==> config.mk <==
export PLATFORM = asap7
export DESIGN_NAME = credit_sender_flat
export DESIGN_NICKNAME = d
export VERILOG_FILES = /design/src/rtl/credit_sender_if.sv /design/src/rtl/credit_sender.sv /design/src/flat_wrapper.sv
export SDC_FILE = /design/constraint.sdc
export NUM_CORES = 1
export LEC_CHECK = 0
export BUFFER_PORTS_ARGS = -buffer_cell BUFx4_ASAP7_75t_R
export CORE_MARGIN = 1
export CORE_UTILIZATION = 50
export CORNER = BC
export DETAILED_ROUTE_END_ITERATION = 10
export PLACE_DENSITY_LB_ADDON = 0.05
export SLEW_MARGIN = 10
export SYNTH_ARGS = -nofsm -noshare
export SYNTH_HDL_FRONTEND = slang
export SYNTH_SLANG_ARGS = --single-unit
==> constraint.sdc <==
# times in ps, capacitances in fF
create_clock -name clk -period 470 [get_ports clk]
set_clock_uncertainty 5 [all_clocks]
set_input_delay 47 -clock clk [delete_from_list [all_inputs] [get_ports clk]]
set_output_delay 47 -clock clk [all_outputs]
set_load 3 [all_outputs]
==> src/rtl/credit_sender_if.sv <==
// Push/pop link bundle for the credit sender: upstream valid/ready push channel plus
// the credit-guaranteed pop channel and reset-sync handshake toward the receiver.
interface credit_sender_if #(
  parameter int unsigned WIDTH = 8
);
  logic             push_valid;
  logic             push_ready;
  logic [WIDTH-1:0] push_data;
  logic             pop_sender_in_reset;
  logic             pop_receiver_in_reset;
  logic             pop_credit;
  logic             pop_valid;
  logic [WIDTH-1:0] pop_data;

  // Environment side: produces pushes, plays the receiver.
  modport master (
    output push_valid, push_data, pop_receiver_in_reset, pop_credit,
    input  push_ready, pop_sender_in_reset, pop_valid, pop_data
  );

  // Credit sender side.
  modport slave (
    input  push_valid, push_data, pop_receiver_in_reset, pop_credit,
    output push_ready, pop_sender_in_reset, pop_valid, pop_data
  );
endinterface

==> src/rtl/credit_sender.sv <==
// Sender end of a credit-based flow-control link with reset-sync handshake.
// Optional CREDIT_SENDER_POP_REG_EN adds a one-cycle flop stage on the pop channel.
module credit_sender #(
  parameter  int unsigned WIDTH      = 8,
  parameter  int unsigned MAX_CREDIT = 15,
  localparam int unsigned CW         = $clog2(MAX_CREDIT + 1)
) (
  input  logic          clk,
  input  logic          rst,
  credit_sender_if.slave link,
  input  logic [CW-1:0] credit_initial,
  input  logic [CW-1:0] credit_withhold,
  output logic [CW-1:0] credit_count,
  output logic [CW-1:0] credit_available,
  output logic          credit_overflow
);

  typedef enum logic [1:0] {
    ST_RESET  = 2'd0,
    ST_SYNC   = 2'd1,
    ST_ACTIVE = 2'd2
  } state_t;

  state_t        state;
  state_t        state_nxt;
  logic [CW-1:0] count_nxt;
  logic          overflow_nxt;
  logic          send;

  // Spendable credits after the withheld amount, floored at zero.
  assign credit_available = (credit_count > credit_withhold) ?
                            CW'(credit_count - credit_withhold) : '0;

  assign link.push_ready          = (state == ST_ACTIVE) && (credit_available != '0);
  assign link.pop_sender_in_reset = (state == ST_RESET);
  assign send                     = link.push_valid && link.push_ready;

  always_ff @(posedge clk or negedge rst) begin
    if (!rst) begin
      state           <= ST_RESET;
      credit_count    <= '0;
      credit_overflow <= 1'b0;
    end else begin
      state           <= state_nxt;
      credit_count    <= count_nxt;
      credit_overflow <= overflow_nxt;
    end
  end

  // Next-state and credit accounting; credits are reloaded while not linked.
  always_comb begin
    state_nxt    = state;
    count_nxt    = credit_count;
    overflow_nxt = credit_overflow;
    unique case (state)
      ST_RESET: begin
        state_nxt = ST_SYNC;
        count_nxt = credit_initial;
      end
      ST_SYNC: begin
        count_nxt = credit_initial;
        if (!link.pop_receiver_in_reset) begin
          state_nxt = ST_ACTIVE;
        end
      end
      ST_ACTIVE: begin
        if (link.pop_receiver_in_reset) begin
          state_nxt = ST_SYNC;
        end
        if (send && !link.pop_credit) begin
          count_nxt = CW'(credit_count - CW'(1));
        end else if (!send && link.pop_credit) begin
          if (credit_count == CW'(MAX_CREDIT)) begin
            overflow_nxt = 1'b1;
          end else begin
            count_nxt = CW'(credit_count + CW'(1));
          end
        end
      end
      default: begin
        state_nxt = ST_RESET;
      end
    endcase
  end

`ifdef CREDIT_SENDER_POP_REG_EN
  logic             pop_valid_q;
  logic [WIDTH-1:0] pop_data_q;

  // Credit was already spent at acceptance; this stage only delays the beat.
  always_ff @(posedge clk or negedge rst) begin
    if (!rst) begin
      pop_valid_q <= 1'b0;
      pop_data_q  <= '0;
    end else begin
      pop_valid_q <= (state == ST_ACTIVE) && send;
      if (send) begin
        pop_data_q <= WIDTH'(link.push_data);
      end
    end
  end

  assign link.pop_valid = pop_valid_q;
  assign link.pop_data  = pop_data_q;
`else
  assign link.pop_valid = send;
  assign link.pop_data  = WIDTH'(link.push_data);
`endif

endmodule

==> src/flat_wrapper.sv <==
// flat-port wrapper written by rule: the top's interface ports become plain ports
module credit_sender_flat 
#(
  parameter  int unsigned WIDTH      = 8,
  parameter  int unsigned MAX_CREDIT = 15,
  localparam int unsigned CW         = $clog2(MAX_CREDIT + 1)
)
  (clk, rst, credit_initial, credit_withhold, credit_count, credit_available, credit_overflow, link_push_valid, link_push_data, link_pop_receiver_in_reset, link_pop_credit, link_push_ready, link_pop_sender_in_reset, link_pop_valid, link_pop_data);
  credit_sender_if #(.WIDTH(WIDTH)) link_i ();
  input  logic clk;
  input  logic rst;
  input  logic [CW-1:0] credit_initial;
  input  logic [CW-1:0] credit_withhold;
  output logic [CW-1:0] credit_count;
  output logic [CW-1:0] credit_available;
  output logic credit_overflow;
  input wire logic [$bits(link_i.push_valid)-1:0] link_push_valid;
  input wire logic [$bits(link_i.push_data)-1:0] link_push_data;
  input wire logic [$bits(link_i.pop_receiver_in_reset)-1:0] link_pop_receiver_in_reset;
  input wire logic [$bits(link_i.pop_credit)-1:0] link_pop_credit;
  output wire logic [$bits(link_i.push_ready)-1:0] link_push_ready;
  output wire logic [$bits(link_i.pop_sender_in_reset)-1:0] link_pop_sender_in_reset;
  output wire logic [$bits(link_i.pop_valid)-1:0] link_pop_valid;
  output wire logic [$bits(link_i.pop_data)-1:0] link_pop_data;
  assign link_i.push_valid = link_push_valid;
  assign link_i.push_data = link_push_data;
  assign link_i.pop_receiver_in_reset = link_pop_receiver_in_reset;
  assign link_i.pop_credit = link_pop_credit;
  assign link_push_ready = link_i.push_ready;
  assign link_pop_sender_in_reset = link_i.pop_sender_in_reset;
  assign link_pop_valid = link_i.pop_valid;
  assign link_pop_data = link_i.pop_data;
  credit_sender #(.WIDTH(WIDTH), .MAX_CREDIT(MAX_CREDIT)) u_core (.clk(clk), .rst(rst), .link(link_i), .credit_initial(credit_initial), .credit_withhold(credit_withhold), .credit_count(credit_count), .credit_available(credit_available), .credit_overflow(credit_overflow));
endmodule
==> report_table.html, run 1 <==
<table>
<tr><th>Metric</th><th>Value</th></tr>
<tr><th colspan="2">Place</th></tr>
<tr><td>Cell count after placement</td><td>138</td></tr>
<tr><td>Placed wire-length estimate</td><td>between 150 and 200 µm</td></tr>
<tr><td>Routability congestion estimate</td><td>approximately 0.49</td></tr>
<tr><td>Count of input and output buffers</td><td>24</td></tr>
<tr><th colspan="2">Floorplan</th></tr>
<tr><td>Number of placement rows</td><td>16</td></tr>
<tr><td>CORE AREA</td><td>roughly 20 µm²</td></tr>
<tr><td>Floorplan die width</td><td>about 6.6 µm</td></tr>
<tr><td>Initial core utilization</td><td>a little over half</td></tr>
<tr><td>Die Y</td><td>approximately 6.6 µm</td></tr>
<tr><td>I/O pins</td><td>41</td></tr>
<tr><td>Total die area</td><td>roughly 44 µm²</td></tr>
<tr><th colspan="2">Setup path</th></tr>
<tr><td>Startpoint kind of the worst setup timing path</td><td>flop</td></tr>
<tr><td>Worst endpoint data arrival time</td><td>~270 ps</td></tr>
<tr><td>Largest delay contributor family on the critical path</td><td>adder cells</td></tr>
<tr><td>Type of the setup path with the least slack</td><td>reg2out</td></tr>
<tr><td>Crit path max-delay cell type</td><td>DFFASRHQNx1_ASAP7_75t_R</td></tr>
<tr><td>Worst path required time</td><td>~420 ps</td></tr>
<tr><td>Register-to-register path setup slack</td><td>~160 ps</td></tr>
<tr><td>CP Buf/Inv Count</td><td>2</td></tr>
<tr><td>Largest fanout on the critical path</td><td>7</td></tr>
<tr><td>Worst stage delay on the critical path</td><td>roughly 55 ps</td></tr>
<tr><td>Cells along the critical path</td><td>INVx1, FAx1, MAJx2, OAI21x1, AND2x4, AND3x1, AND2x2, BUFx4</td></tr>
<tr><td>Worst R2R Path Depth</td><td>10</td></tr>
<tr><td>Crit path capture type</td><td>output pin</td></tr>
<tr><td>Critical path depth</td><td>8</td></tr>
<tr><th colspan="2">Layout</th></tr>
<tr><td>Number of antenna diodes</td><td>0</td></tr>
<tr><td>Total of fill cells in the finished design</td><td>around 110</td></tr>
<tr><td>Layout net count</td><td>135</td></tr>
<tr><td>Fraction of layout cells with a size suffix above 1</td><td>between 40% and 50%</td></tr>
<tr><td>Non-filler cells, final</td><td>142</td></tr>
<tr><td>Relative area change from synthesis to final layout</td><td>29.4%</td></tr>
<tr><th colspan="2">Clocking</th></tr>
<tr><td>H-tree Lvls</td><td>1</td></tr>
<tr><td>Clock input transition at the sequential cells of the worst setup and hold paths</td><td>around 12 ps</td></tr>
<tr><td>Postcts setup bufs</td><td>0</td></tr>
<tr><td>Root buffer cell</td><td>BUFx2_ASAP7_75t_R</td></tr>
<tr><td>Clock latency on the worst-skew pair</td><td>29 ps</td></tr>
<tr><td>TritonCTS Buffers</td><td>3</td></tr>
<tr><td>Clock tree from TritonCTS</td><td>built</td></tr>
<tr><td>CTS Buffer Depth</td><td>2</td></tr>
<tr><td>Number of sinks on the clock net</td><td>7</td></tr>
<tr><td>Number of gates resized after CTS</td><td>0</td></tr>
<tr><td>Number of buffers inserted for hold repair after clock tree synthesis</td><td>0</td></tr>
<tr><th colspan="2">Timing</th></tr>
<tr><td>Final worst path period share</td><td>~70%</td></tr>
<tr><td>Unrepaired setup endpoints after global routing</td><td>false</td></tr>
<tr><td>Count of pins over their slew limit</td><td>0</td></tr>
<tr><td>Fmax achieved</td><td>slightly above 3 GHz</td></tr>
<tr><td>Minimum hold slack</td><td>11.1 ps</td></tr>
<tr><td>Final hold violation count</td><td>0</td></tr>
<tr><td>Least-Margin Pin Slew</td><td>77.6 ps</td></tr>
<tr><td>Final setup TNS</td><td>0 ps</td></tr>
<tr><td>Final min period</td><td>between 300 and 400 ps</td></tr>
<tr><td>Slew headroom</td><td>around 76%</td></tr>
<tr><td>Setup violators final</td><td>0</td></tr>
<tr><th colspan="2">Logic synthesis</th></tr>
<tr><td>Main synth FF type</td><td>DFFASRHQNx1_ASAP7_75t_R</td></tr>
<tr><td>Top cells by instance count after synthesis</td><td>INVx1_ASAP7_75t_R, BUFx2_ASAP7_75t_R, DFFASRHQNx1_ASAP7_75t_R</td></tr>
<tr><td>Leading cell type by number of instances after synthesis</td><td>INVx1_ASAP7_75t_R</td></tr>
<tr><td>Post-synthesis average cell area</td><td>~0.12 µm²</td></tr>
<tr><td>Yosys warnings</td><td>1</td></tr>
<tr><td>Proportion of synthesized chip area in sequential cells</td><td>between 20% and 30%</td></tr>
<tr><td>Cell variety after synth</td><td>34</td></tr>
<tr><td>Share of synthesized flip-flops with an asynchronous set or reset</td><td>100%</td></tr>
<tr><td>Total of flip-flops plus latches after synthesis</td><td>7</td></tr>
<tr><td>Post-synth top area cell</td><td>DFFASRHQNx1_ASAP7_75t_R</td></tr>
<tr><td>Top area cells in the synthesized netlist</td><td>DFFASRHQNx1_ASAP7_75t_R, INVx1_ASAP7_75t_R, FAx1_ASAP7_75t_R</td></tr>
<tr><td>Synth top area share</td><td>~25%</td></tr>
<tr><td>Synthesized area</td><td>roughly 11 µm²</td></tr>
<tr><td>Gate count after technology mapping</td><td>between 80 and 90</td></tr>
<tr><th colspan="2">Worst hold path</th></tr>
<tr><td>Class of the tightest hold or removal check</td><td>in2async</td></tr>
<tr><th colspan="2">Power and ir drop</th></tr>
<tr><td>Clock network power share</td><td>7.6%</td></tr>
<tr><td>Leakage Power</td><td>approximately 8 nW</td></tr>
<tr><td>Switching portion of total power</td><td>~44%</td></tr>
<tr><td>Combinational Power Share</td><td>between 60 and 70%</td></tr>
<tr><td>Seq pwr share</td><td>between 20% and 30%</td></tr>
<tr><td>Internal power of the cells</td><td>~0.00015 W</td></tr>
<tr><td>Switching pwr</td><td>~0.00012 W</td></tr>
<tr><td>IR drop worst, VDD</td><td>~0.0045 V</td></tr>
<tr><td>Power per cell area</td><td>approximately 19000 nW/µm²</td></tr>
<tr><th colspan="2">Routing</th></tr>
<tr><td>WL M2</td><td>between 70 and 80 µm</td></tr>
<tr><td>Total via count in the routed design</td><td>~810</td></tr>
<tr><td>Mean number of vias per cell</td><td>between 5 and 6</td></tr>
<tr><td>DRC violations left</td><td>0</td></tr>
<tr><td>Top layer used by detailed routing</td><td>M5</td></tr>
<tr><td>TritonRoute pass-1 iters</td><td>4</td></tr>
<tr><td>Wire length on M4</td><td>~29 µm</td></tr>
<tr><td>WL M3</td><td>89 µm</td></tr>
<tr><td>Post-DRT Antenna Nets</td><td>0</td></tr>
<tr><td>Detail-routed net length per standard cell</td><td>about 1.5 µm</td></tr>
<tr><td>DRC violation total after the first TritonRoute iteration</td><td>13</td></tr>
<tr><td>Routed Wire Length</td><td>approximately 220 µm</td></tr>
<tr><th colspan="2">GRT</th></tr>
<tr><td>Largest net degree at the start of global routing</td><td>13</td></tr>
<tr><td>Overall Global Routing Usage</td><td>under 10%</td></tr>
<tr><td>Wire length of the first global-routing pass</td><td>approximately 350 µm</td></tr>
<tr><td>Number of global-route vias before repair</td><td>769</td></tr>
<tr><td>Residual overflow from global routing</td><td>0</td></tr>
<tr><th colspan="2">Outcome</th></tr>
<tr><td>Run status</td><td>completed</td></tr>
<tr><th colspan="2">Flow run</th></tr>
<tr><td>Max-capacitance violation count</td><td>0</td></tr>
</table>
-- layout make-up --
| class | count | area [µm²] | area share (%) |
|---|---|---|---|
| clock buffer | 4 | 0.292 | 2.13 |
| inverter | 18 | 0.787 | 5.74 |
| multi-input combinational | 50 | 6.30 | 45.9 |
| sequential | 7 | 2.65 | 19.3 |
| tap | 32 | 0.933 | 6.80 |
| tie | 7 | 0.306 | 2.23 |
| timing repair buffer | 24 | 2.45 | 17.9 |
-- cell usage in the layout (no fill, tap or decap), types with 2 or more instances in the layout --
cell type and n:
NOR2x1_ASAP7_75t_R 4, OA211x2_ASAP7_75t_R 2, MAJx2_ASAP7_75t_R 2, BUFx2_ASAP7_75t_R 4, NAND3x1_ASAP7_75t_R 2, OAI21x1_ASAP7_75t_R 2, AND2x2_ASAP7_75t_R 4, BUFx4_ASAP7_75t_R 24
INVx1_ASAP7_75t_R 18, TIEHIx1_ASAP7_75t_R 7, AND4x2_ASAP7_75t_R 2, AND4x1_ASAP7_75t_R 2, DFFASRHQNx1_ASAP7_75t_R 7, FAx1_ASAP7_75t_R 3, OR2x4_ASAP7_75t_R 2, XNOR2x1_ASAP7_75t_R 3
NAND2x1_ASAP7_75t_R 2, AND3x1_ASAP7_75t_R 5
-- kinds of logic (layout without fill, tap and decap cells) --
family,count (synthesis),after routing,share of synthesized area [%]
flip-flops,7,7,25.0
other,1,7,0.413
AND/OR/NAND/NOR,26,26,25.0
XOR/XNOR,5,5,8.12
buffers and inverters,28,46,15.1
AO/OA/AOI/OAI,14,14,18.0
adder cells (fa/ha/maj),5,5,8.25
-- per-stage QoR --
stage / total power (W) / util (%) / area, µm² / setup slack [ps]
2_1_floorplan: 0.000206 / - / 10.9 / 171
3_3_place_gp: 0.000246 / 68.5 / 13.4 / 174
3_5_place_dp: 0.000247 / 68.5 / 13.4 / 165
4_1_cts: 0.000268 / 70.0 / 13.7 / 145
5_1_grt: 0.000277 / 70.0 / 13.7 / 137
6_report: 0.000266 / 70.0 / 13.7 / 146
-- final timing paths --
path | from | end
setup / recovery | u_core.credit_count[1] | link_pop_valid
hold / removal | rst | u_core.credit_count[0]
setup reg to reg | u_core.credit_count[1] | u_core.credit_count[2]
hold reg to reg | u_core.credit_overflow | u_core.credit_overflow
max in group asynchronous | rst | u_core.state[0]
min in group clk | link_pop_receiver_in_reset | u_core.state[1]
-- flip-flops by register name, summed over array words and instances, names as in the netlist --
register                cells
u_core.credit_count         4
u_core.state                2
u_core.credit_overflow      1
-- power by group through the flow --
stage          clock network (W)  registers (W)  logic, W
2_1_floorplan                  0      0.0000518  0.000155
3_3_place_gp                   0      0.0000618  0.000184
3_5_place_dp                   0      0.0000625  0.000184
4_1_cts                0.0000208      0.0000617  0.000185
5_1_grt                0.0000218      0.0000632  0.000192
6_report               0.0000203      0.0000614  0.000184
-- layer usage --
metal,vias to the layer above,track usage (%)
M7,-,0
M6,0,0
M5,0,6.53
M4,31,3.73
M3,56,10.8
M2,418,13.2
M1,300,-
Note: power is estimated with default switching activity, not from simulation.
==> inputs of run 2 (changes only) <==
- CORE_UTILIZATION: 50 -> 47
- clock period: 470 -> 310 ps (I/O delays scaled with it)
==> report_table.html, run 2 (synthesized netlist as in run 1, its figures left out) <==
<table>
<tr><th>Metric</th><th>Value</th></tr>
<tr><th colspan="2">Routing</th></tr>
<tr><td>Routed Wire Length</td><td>between 200 and 250 µm</td></tr>
<tr><td>Mean number of vias per cell</td><td>around 5.6</td></tr>
<tr><td>Detail-routed net length per standard cell</td><td>roughly 1.6 µm</td></tr>
<tr><td>Wire length on M4</td><td>approximately 34 µm</td></tr>
<tr><td>Total via count in the routed design</td><td>between 800 and 900</td></tr>
<tr><td>DRC violation total after the first TritonRoute iteration</td><td>19</td></tr>
<tr><td>DRC violations left</td><td>0</td></tr>
<tr><td>WL M2</td><td>approximately 77 µm</td></tr>
<tr><td>Post-DRT Antenna Nets</td><td>0</td></tr>
<tr><td>TritonRoute pass-1 iters</td><td>2</td></tr>
<tr><td>WL M3</td><td>100 µm</td></tr>
<tr><th colspan="2">Clocking</th></tr>
<tr><td>H-tree Lvls</td><td>1</td></tr>
<tr><td>Postcts setup bufs</td><td>0</td></tr>
<tr><td>Clock latency on the worst-skew pair</td><td>around 28 ps</td></tr>
<tr><td>Clock input transition at the sequential cells of the worst setup and hold paths</td><td>~11 ps</td></tr>
<tr><td>TritonCTS Buffers</td><td>3</td></tr>
<tr><td>Root buffer cell</td><td>BUFx2_ASAP7_75t_R</td></tr>
<tr><td>Clock tree from TritonCTS</td><td>built</td></tr>
<tr><td>CTS Buffer Depth</td><td>2</td></tr>
<tr><td>Number of sinks on the clock net</td><td>7</td></tr>
<tr><th colspan="2">Floorplan</th></tr>
<tr><td>Floorplan die width</td><td>about 6.7 µm</td></tr>
<tr><td>Initial core utilization</td><td>about half</td></tr>
<tr><td>Die Y</td><td>about 6.7 µm</td></tr>
<tr><td>Number of placement rows</td><td>17</td></tr>
<tr><td>CORE AREA</td><td>roughly 22 µm²</td></tr>
<tr><td>I/O pins</td><td>41</td></tr>
<tr><td>Total die area</td><td>between 40 and 50 µm²</td></tr>
<tr><th colspan="2">Setup path</th></tr>
<tr><td>Worst endpoint data arrival time</td><td>approximately 260 ps</td></tr>
<tr><td>Worst R2R Path Depth</td><td>10</td></tr>
<tr><td>Largest fanout on the critical path</td><td>6</td></tr>
<tr><td>Worst stage delay on the critical path</td><td>between 50 and 60 ps</td></tr>
<tr><td>Worst path required time</td><td>274 ps</td></tr>
<tr><td>Register-to-register path setup slack</td><td>around 41 ps</td></tr>
<tr><td>Largest delay contributor family on the critical path</td><td>simple AND/OR/NAND/NOR gates</td></tr>
<tr><td>Endpoint of the lowest-slack register-to-register path</td><td>u_core.credit_count[2]</td></tr>
<tr><td>Crit path capture type</td><td>output pin</td></tr>
<tr><td>Type of the setup path with the least slack</td><td>reg2out</td></tr>
<tr><td>Cells along the critical path</td><td>NAND2x1, FAx1, MAJx2, OAI21x1, BUFx3, AND2x4, AND3x1, AND2x2, BUFx4</td></tr>
<tr><td>Crit path max-delay cell type</td><td>DFFASRHQNx1_ASAP7_75t_R</td></tr>
<tr><td>R2R Path Start</td><td>u_core.credit_count[0]</td></tr>
<tr><td>CP Buf/Inv Count</td><td>2</td></tr>
<tr><td>Startpoint kind of the worst setup timing path</td><td>flop</td></tr>
<tr><th colspan="2">Layout</th></tr>
<tr><td>Highest-count cells in the layout ignoring fill and taps</td><td>BUFx4_ASAP7_75t_R, INVx1_ASAP7_75t_R, DFFASRHQNx1_ASAP7_75t_R, TIEHIx1_ASAP7_75t_R</td></tr>
<tr><td>Core utilization of the finished layout</td><td>about two thirds</td></tr>
<tr><td>Number of antenna diodes</td><td>0</td></tr>
<tr><td>Most frequent standard cell in the layout excluding fill and tap cells</td><td>BUFx4_ASAP7_75t_R</td></tr>
<tr><td>Biggest regs</td><td>u_core.credit_count (4), u_core.state (2), u_core.credit_overflow (1)</td></tr>
<tr><td>Flip-flop count of the largest register after layout</td><td>4</td></tr>
<tr><td>Post-route cell area</td><td>between 10 and 15 µm²</td></tr>
<tr><td>Relative area change from synthesis to final layout</td><td>33.1%</td></tr>
<tr><td>Layout net count</td><td>139</td></tr>
<tr><td>Register containing the most flip-flops in the final layout</td><td>u_core.credit_count</td></tr>
<tr><td>Fraction of layout cells with a size suffix above 1</td><td>between 40 and 50%</td></tr>
<tr><th colspan="2">Power and ir drop</th></tr>
<tr><td>Overall power of the completed layout</td><td>0.000415 W</td></tr>
<tr><td>Power per cell area</td><td>between 20000 and 30000 nW/µm²</td></tr>
<tr><td>Leakage Power</td><td>between 8 and 9 nW</td></tr>
<tr><td>IR drop worst, VDD</td><td>between 0.007 and 0.008 V</td></tr>
<tr><th colspan="2">Timing</th></tr>
<tr><td>Unrepaired setup endpoints after global routing</td><td>false</td></tr>
<tr><td>Least-Margin Pin Slew</td><td>between 50 and 60 ps</td></tr>
<tr><td>Fmax achieved</td><td>roughly 3.3 GHz</td></tr>
<tr><td>Final worst path period share</td><td>96.4%</td></tr>
<tr><td>Final hold violation count</td><td>0</td></tr>
<tr><td>Count of pins over their slew limit</td><td>0</td></tr>
<tr><td>Setup violators final</td><td>0</td></tr>
<tr><td>Slew headroom</td><td>a little over four fifths</td></tr>
<tr><td>Final setup TNS</td><td>0 ps</td></tr>
<tr><td>Final min period</td><td>299 ps</td></tr>
<tr><th colspan="2">Worst hold path</th></tr>
<tr><td>Class of the tightest hold or removal check</td><td>in2async</td></tr>
<tr><th colspan="2">GRT</th></tr>
<tr><td>Wire length of the first global-routing pass</td><td>~380 µm</td></tr>
<tr><td>Overall Global Routing Usage</td><td>6.87%</td></tr>
<tr><td>Number of global-route vias before repair</td><td>821</td></tr>
<tr><td>Largest net degree at the start of global routing</td><td>12</td></tr>
<tr><td>Residual overflow from global routing</td><td>0</td></tr>
<tr><th colspan="2">Flow run</th></tr>
<tr><td>Max-capacitance violation count</td><td>0</td></tr>
<tr><th colspan="2">Place</th></tr>
<tr><td>Routability congestion estimate</td><td>0.495</td></tr>
<tr><td>Placed wire-length estimate</td><td>between 150 and 200 µm</td></tr>
<tr><td>Post-place instance area</td><td>13.7 µm²</td></tr>
<tr><td>Count of input and output buffers</td><td>24</td></tr>
<tr><th colspan="2">Outcome</th></tr>
<tr><td>Run status</td><td>completed</td></tr>
</table>
==> run 2: cell types whose count changed in the layout (fill, tap and decap cells not counted) <==
cell / change
BUFx3_ASAP7_75t_R: +3
BUFx2_ASAP7_75t_R: +1
==> run 2: layout make-up <==
class                      count  area (µm²)
clock buffer                   4       0.292
multi-input combinational     50        6.30
sequential                     7        2.65
timing repair buffer          28        2.78
fill                         142        7.45
tie                            7       0.306
tap                           34       0.991
inverter                      18       0.787
==> run 2: repair_timing <==
action / 4_1_cts / 5_1_grt
hold buffers: 1 / 0
endpoints found under the hold margin: 7 / 0
gates resized for setup: 0 / 0
==> run 2: how the worst max path moves through the flow <==
stage,startpoint,endpoint,slack [ps],depth (start not counted)
final,u_core.credit_count[0],link_pop_valid,11,9
after global routing,u_core.credit_count[0],link_pop_valid,3,9
after CTS,u_core.credit_count[0],link_pop_valid,10,9
after detailed placement,u_core.credit_count[0],link_pop_valid,42,9
after global placement,u_core.credit_count[0],link_pop_valid,44,9
after floorplan,u_core.credit_count[1],u_core.credit_count[2],11,10
==> run 2: report_power, final <==
| group | internal (W) | switching, W | total [W] |
|---|---|---|---|
| clock network | 0.0000170 | 0.0000128 | 0.0000298 |
| registers | 0.0000572 | 0.0000241 | 0.0000812 |
| logic | 0.000159 | 0.000145 | 0.000304 |
| total | 0.000233 | 0.000182 | 0.000415 |
==> run 2: per-layer routing <==
metal | share of wire, % | up-vias | global-route usage, %
M2 | 33 | 437 | 13.1
M5 | 8.6 | 0 | 4.24
M1 | - | 308 | -
M3 | 43 | 57 | 12.7
M7 | 0 | - | 0
M6 | 0 | 0 | 0
M4 | 15 | 27 | 4.04
==> run 2: through the flow <==
stage,std cells,hold slack [ps],setup slack (ps)
2_1_floorplan,92,9.10,10.5
3_3_place_gp,143,30.0,43.9
3_5_place_dp,143,30.1,41.6
4_1_cts,148,7.08,9.81
5_1_grt,148,7.02,2.85
6_report,148,7.53,11.2
==> inputs of run 3 (changes only) <==
- BUFFER_PORTS_ARGS: -buffer_cell BUFx4_ASAP7_75t_R -> -buffer_cell BUFx2_ASAP7_75t_R
- CORE_UTILIZATION: 47 -> 40
- HOLD_SLACK_MARGIN: default -> 5.0
==> report_table.html, run 3 (synthesized netlist as in run 1, its figures left out) <==
<table>
<tr><th>Metric</th><th>Value</th></tr>
<tr><th colspan="2">Timing</th></tr>
<tr><td>Setup violators final</td><td>0</td></tr>
<tr><td>Least setup slack across all paths after layout</td><td>slightly below 20 ps</td></tr>
<tr><td>Fmax achieved</td><td>between 3 and 4 GHz</td></tr>
<tr><td>Least-Margin Pin Slew</td><td>about 50 ps</td></tr>
<tr><td>Unrepaired setup endpoints after global routing</td><td>false</td></tr>
<tr><td>Final hold violation count</td><td>0</td></tr>
<tr><td>Final min period</td><td>291 ps</td></tr>
<tr><td>Final worst path period share</td><td>between 90% and 100%</td></tr>
<tr><td>Slew headroom</td><td>a little over four fifths</td></tr>
<tr><td>Count of pins over their slew limit</td><td>0</td></tr>
<tr><td>Final setup TNS</td><td>0 ps</td></tr>
<tr><th colspan="2">Layout</th></tr>
<tr><td>Biggest regs</td><td>u_core.credit_count (4), u_core.state (2), u_core.credit_overflow (1)</td></tr>
<tr><td>Flip-flop count of the largest register after layout</td><td>4</td></tr>
<tr><td>Highest-count cells in the layout ignoring fill and taps</td><td>BUFx2_ASAP7_75t_R, INVx1_ASAP7_75t_R, DFFASRHQNx1_ASAP7_75t_R, TIEHIx1_ASAP7_75t_R, AND3x1_ASAP7_75t_R</td></tr>
<tr><td>Total of fill cells in the finished design</td><td>160</td></tr>
<tr><td>Area of combinational cells with multiple inputs</td><td>~6.3 µm²</td></tr>
<tr><td>Number of antenna diodes</td><td>0</td></tr>
<tr><td>Relative area change from synthesis to final layout</td><td>26.3%</td></tr>
<tr><td>Core utilization of the finished layout</td><td>a little over half</td></tr>
<tr><td>Layout net count</td><td>between 100 and 150</td></tr>
<tr><td>Storage cell area</td><td>around 2.7 µm²</td></tr>
<tr><td>Most frequent standard cell in the layout excluding fill and tap cells</td><td>BUFx2_ASAP7_75t_R</td></tr>
<tr><td>Non-filler cells, final</td><td>about 150</td></tr>
<tr><td>Register containing the most flip-flops in the final layout</td><td>u_core.credit_count</td></tr>
<tr><td>Fraction of layout cells with a size suffix above 1</td><td>around 46%</td></tr>
<tr><th colspan="2">Setup path</th></tr>
<tr><td>Startpoint kind of the worst setup timing path</td><td>flop</td></tr>
<tr><td>Type of the setup path with the least slack</td><td>reg2out</td></tr>
<tr><td>CP Launch Point</td><td>u_core.credit_count[0]</td></tr>
<tr><td>Worst endpoint data arrival time</td><td>~250 ps</td></tr>
<tr><td>Crit path capture type</td><td>output pin</td></tr>
<tr><td>Largest fanout on the critical path</td><td>7</td></tr>
<tr><td>Worst path required time</td><td>between 200 and 300 ps</td></tr>
<tr><td>R2R Path Start</td><td>u_core.credit_count[1]</td></tr>
<tr><th colspan="2">Floorplan</th></tr>
<tr><td>Die Y</td><td>between 7 and 8 µm</td></tr>
<tr><td>Number of placement rows</td><td>18</td></tr>
<tr><td>Initial core utilization</td><td>a little over two fifths</td></tr>
<tr><td>I/O pins</td><td>41</td></tr>
<tr><td>CORE AREA</td><td>between 20 and 25 µm²</td></tr>
<tr><td>Total die area</td><td>between 50 and 60 µm²</td></tr>
<tr><td>Floorplan die width</td><td>between 7 and 8 µm</td></tr>
<tr><th colspan="2">GRT</th></tr>
<tr><td>Residual overflow from global routing</td><td>0</td></tr>
<tr><td>Number of global-route vias before repair</td><td>around 800</td></tr>
<tr><td>Overall Global Routing Usage</td><td>under 10%</td></tr>
<tr><td>Wire length of the first global-routing pass</td><td>372 µm</td></tr>
<tr><td>Largest net degree at the start of global routing</td><td>12</td></tr>
<tr><th colspan="2">Place</th></tr>
<tr><td>Count of input and output buffers</td><td>24</td></tr>
<tr><td>Cell count after placement</td><td>approximately 140</td></tr>
<tr><td>Worst setup slack before clock tree synthesis</td><td>roughly 23 ps</td></tr>
<tr><td>Routability congestion estimate</td><td>a little under 0.5</td></tr>
<tr><td>Placed wire-length estimate</td><td>slightly below 200 µm</td></tr>
<tr><th colspan="2">Routing</th></tr>
<tr><td>Detail-routed net length per standard cell</td><td>around 1.5 µm</td></tr>
<tr><td>WL M3</td><td>between 90 and 100 µm</td></tr>
<tr><td>Wire length on M4</td><td>approximately 26 µm</td></tr>
<tr><td>WL M2</td><td>roughly 80 µm</td></tr>
<tr><td>Total via count in the routed design</td><td>between 800 and 900</td></tr>
<tr><td>Post-DRT Antenna Nets</td><td>0</td></tr>
<tr><td>Mean number of vias per cell</td><td>~5.6</td></tr>
<tr><td>DRC violation total after the first TritonRoute iteration</td><td>7</td></tr>
<tr><td>Routed Wire Length</td><td>approximately 230 µm</td></tr>
<tr><td>TritonRoute pass-1 iters</td><td>2</td></tr>
<tr><td>DRC violations left</td><td>0</td></tr>
<tr><th colspan="2">Power and ir drop</th></tr>
<tr><td>IR drop worst, VDD</td><td>between 0.009 and 0.01 V</td></tr>
<tr><td>Combinational Power Share</td><td>a little under three quarters</td></tr>
<tr><td>Switching portion of total power</td><td>approximately 46%</td></tr>
<tr><td>Leakage Power</td><td>~7.3 nW</td></tr>
<tr><td>Power per cell area</td><td>between 20000 and 30000 nW/µm²</td></tr>
<tr><td>Clock network power share</td><td>7.6%</td></tr>
<tr><td>Switching pwr</td><td>0.000179 W</td></tr>
<tr><td>Seq pwr share</td><td>roughly a fifth</td></tr>
<tr><td>Internal power of the cells</td><td>between 0.0002 and 0.00025 W</td></tr>
<tr><th colspan="2">Worst hold path</th></tr>
<tr><td>Class of the tightest hold or removal check</td><td>in2async</td></tr>
<tr><th colspan="2">Clocking</th></tr>
<tr><td>Clock input transition at the sequential cells of the worst setup and hold paths</td><td>between 10 and 15 ps</td></tr>
<tr><td>H-tree Lvls</td><td>1</td></tr>
<tr><td>TritonCTS Buffers</td><td>3</td></tr>
<tr><td>Number of sinks on the clock net</td><td>7</td></tr>
<tr><td>CTS Buffer Depth</td><td>2</td></tr>
<tr><td>Postcts setup bufs</td><td>0</td></tr>
<tr><td>Clock latency on the worst-skew pair</td><td>between 20 and 30 ps</td></tr>
<tr><td>Root buffer cell</td><td>BUFx2_ASAP7_75t_R</td></tr>
<tr><td>Clock tree from TritonCTS</td><td>built</td></tr>
<tr><th colspan="2">Flow run</th></tr>
<tr><td>Max-capacitance violation count</td><td>0</td></tr>
<tr><th colspan="2">Outcome</th></tr>
<tr><td>Run status</td><td>completed</td></tr>
</table>
run 3: critical path, cell delays in order, from the launching register on:
cell and delay (ps):
DFFASRHQNx1_ASAP7_75t_R 57, NAND2x1_ASAP7_75t_R 21, FAx1_ASAP7_75t_R 23, MAJx2_ASAP7_75t_R 28
OAI21x1_ASAP7_75t_R 24, AND2x4_ASAP7_75t_R 18, AND3x1_ASAP7_75t_R 20, AND2x2_ASAP7_75t_R 18
BUFx2_ASAP7_75t_R 17
run 3: power by group through the flow:
stage	sequential [W]	combinational (W)	clock, W
detailed placement	0.0000828	0.000279	0
global route	0.0000831	0.000290	0.0000311
floorplan	0.0000786	0.000234	0
global placement	0.0000824	0.000279	0
CTS	0.0000822	0.000280	0.0000301
finish	0.0000817	0.000278	0.0000295
run 3: metal layers:
metal / share of wire [%] / GRT usage [%]
M7: 0 / 0
M6: 0 / 0
M5: 8.8 / 3.21
M4: 11 / 3.47
M3: 43 / 10.1
M2: 36 / 11.7
run 3: timing repair:
action                    in CTS  in global routing
hold buffers                   1                  0
resized for setup              0                  0
hold endpoints to repair       7                  0
run 3: worst paths after layout:
path / end / slack (ps) / cells past startpoint
worst max-delay path: link_pop_valid / 19 / 8
worst min-delay path: u_core.credit_count[3] / 6 / 2
worst max register to register: u_core.credit_count[2] / 21 / 10
worst min register to register: u_core.credit_overflow / 33 / 1
max in group asynchronous: u_core.credit_count[1] / 283 / 2
min in group clk: u_core.state[1] / 8 / 2
run 3: layout make-up:
cell class	instances	share of cell area, %
Inverter	18	5.88
Sequential cell	7	19.8
Clock buffer	4	2.18
Tap cell	36	7.84
Tie cell	7	2.29
Multi-Input combinational cell	50	47.1
Timing Repair Buffer	27	14.9
run 3: per-stage QoR:
stage                     power (W)  hold slack [ps]  area [µm²]
after floorplan            0.000313             9.10        10.9
after global placement     0.000362             31.3        13.0
after detailed placement   0.000362             31.2        13.0
after CTS                  0.000392             5.32        13.4
after global routing       0.000404             6.08        13.4
final                      0.000389             5.69        13.4
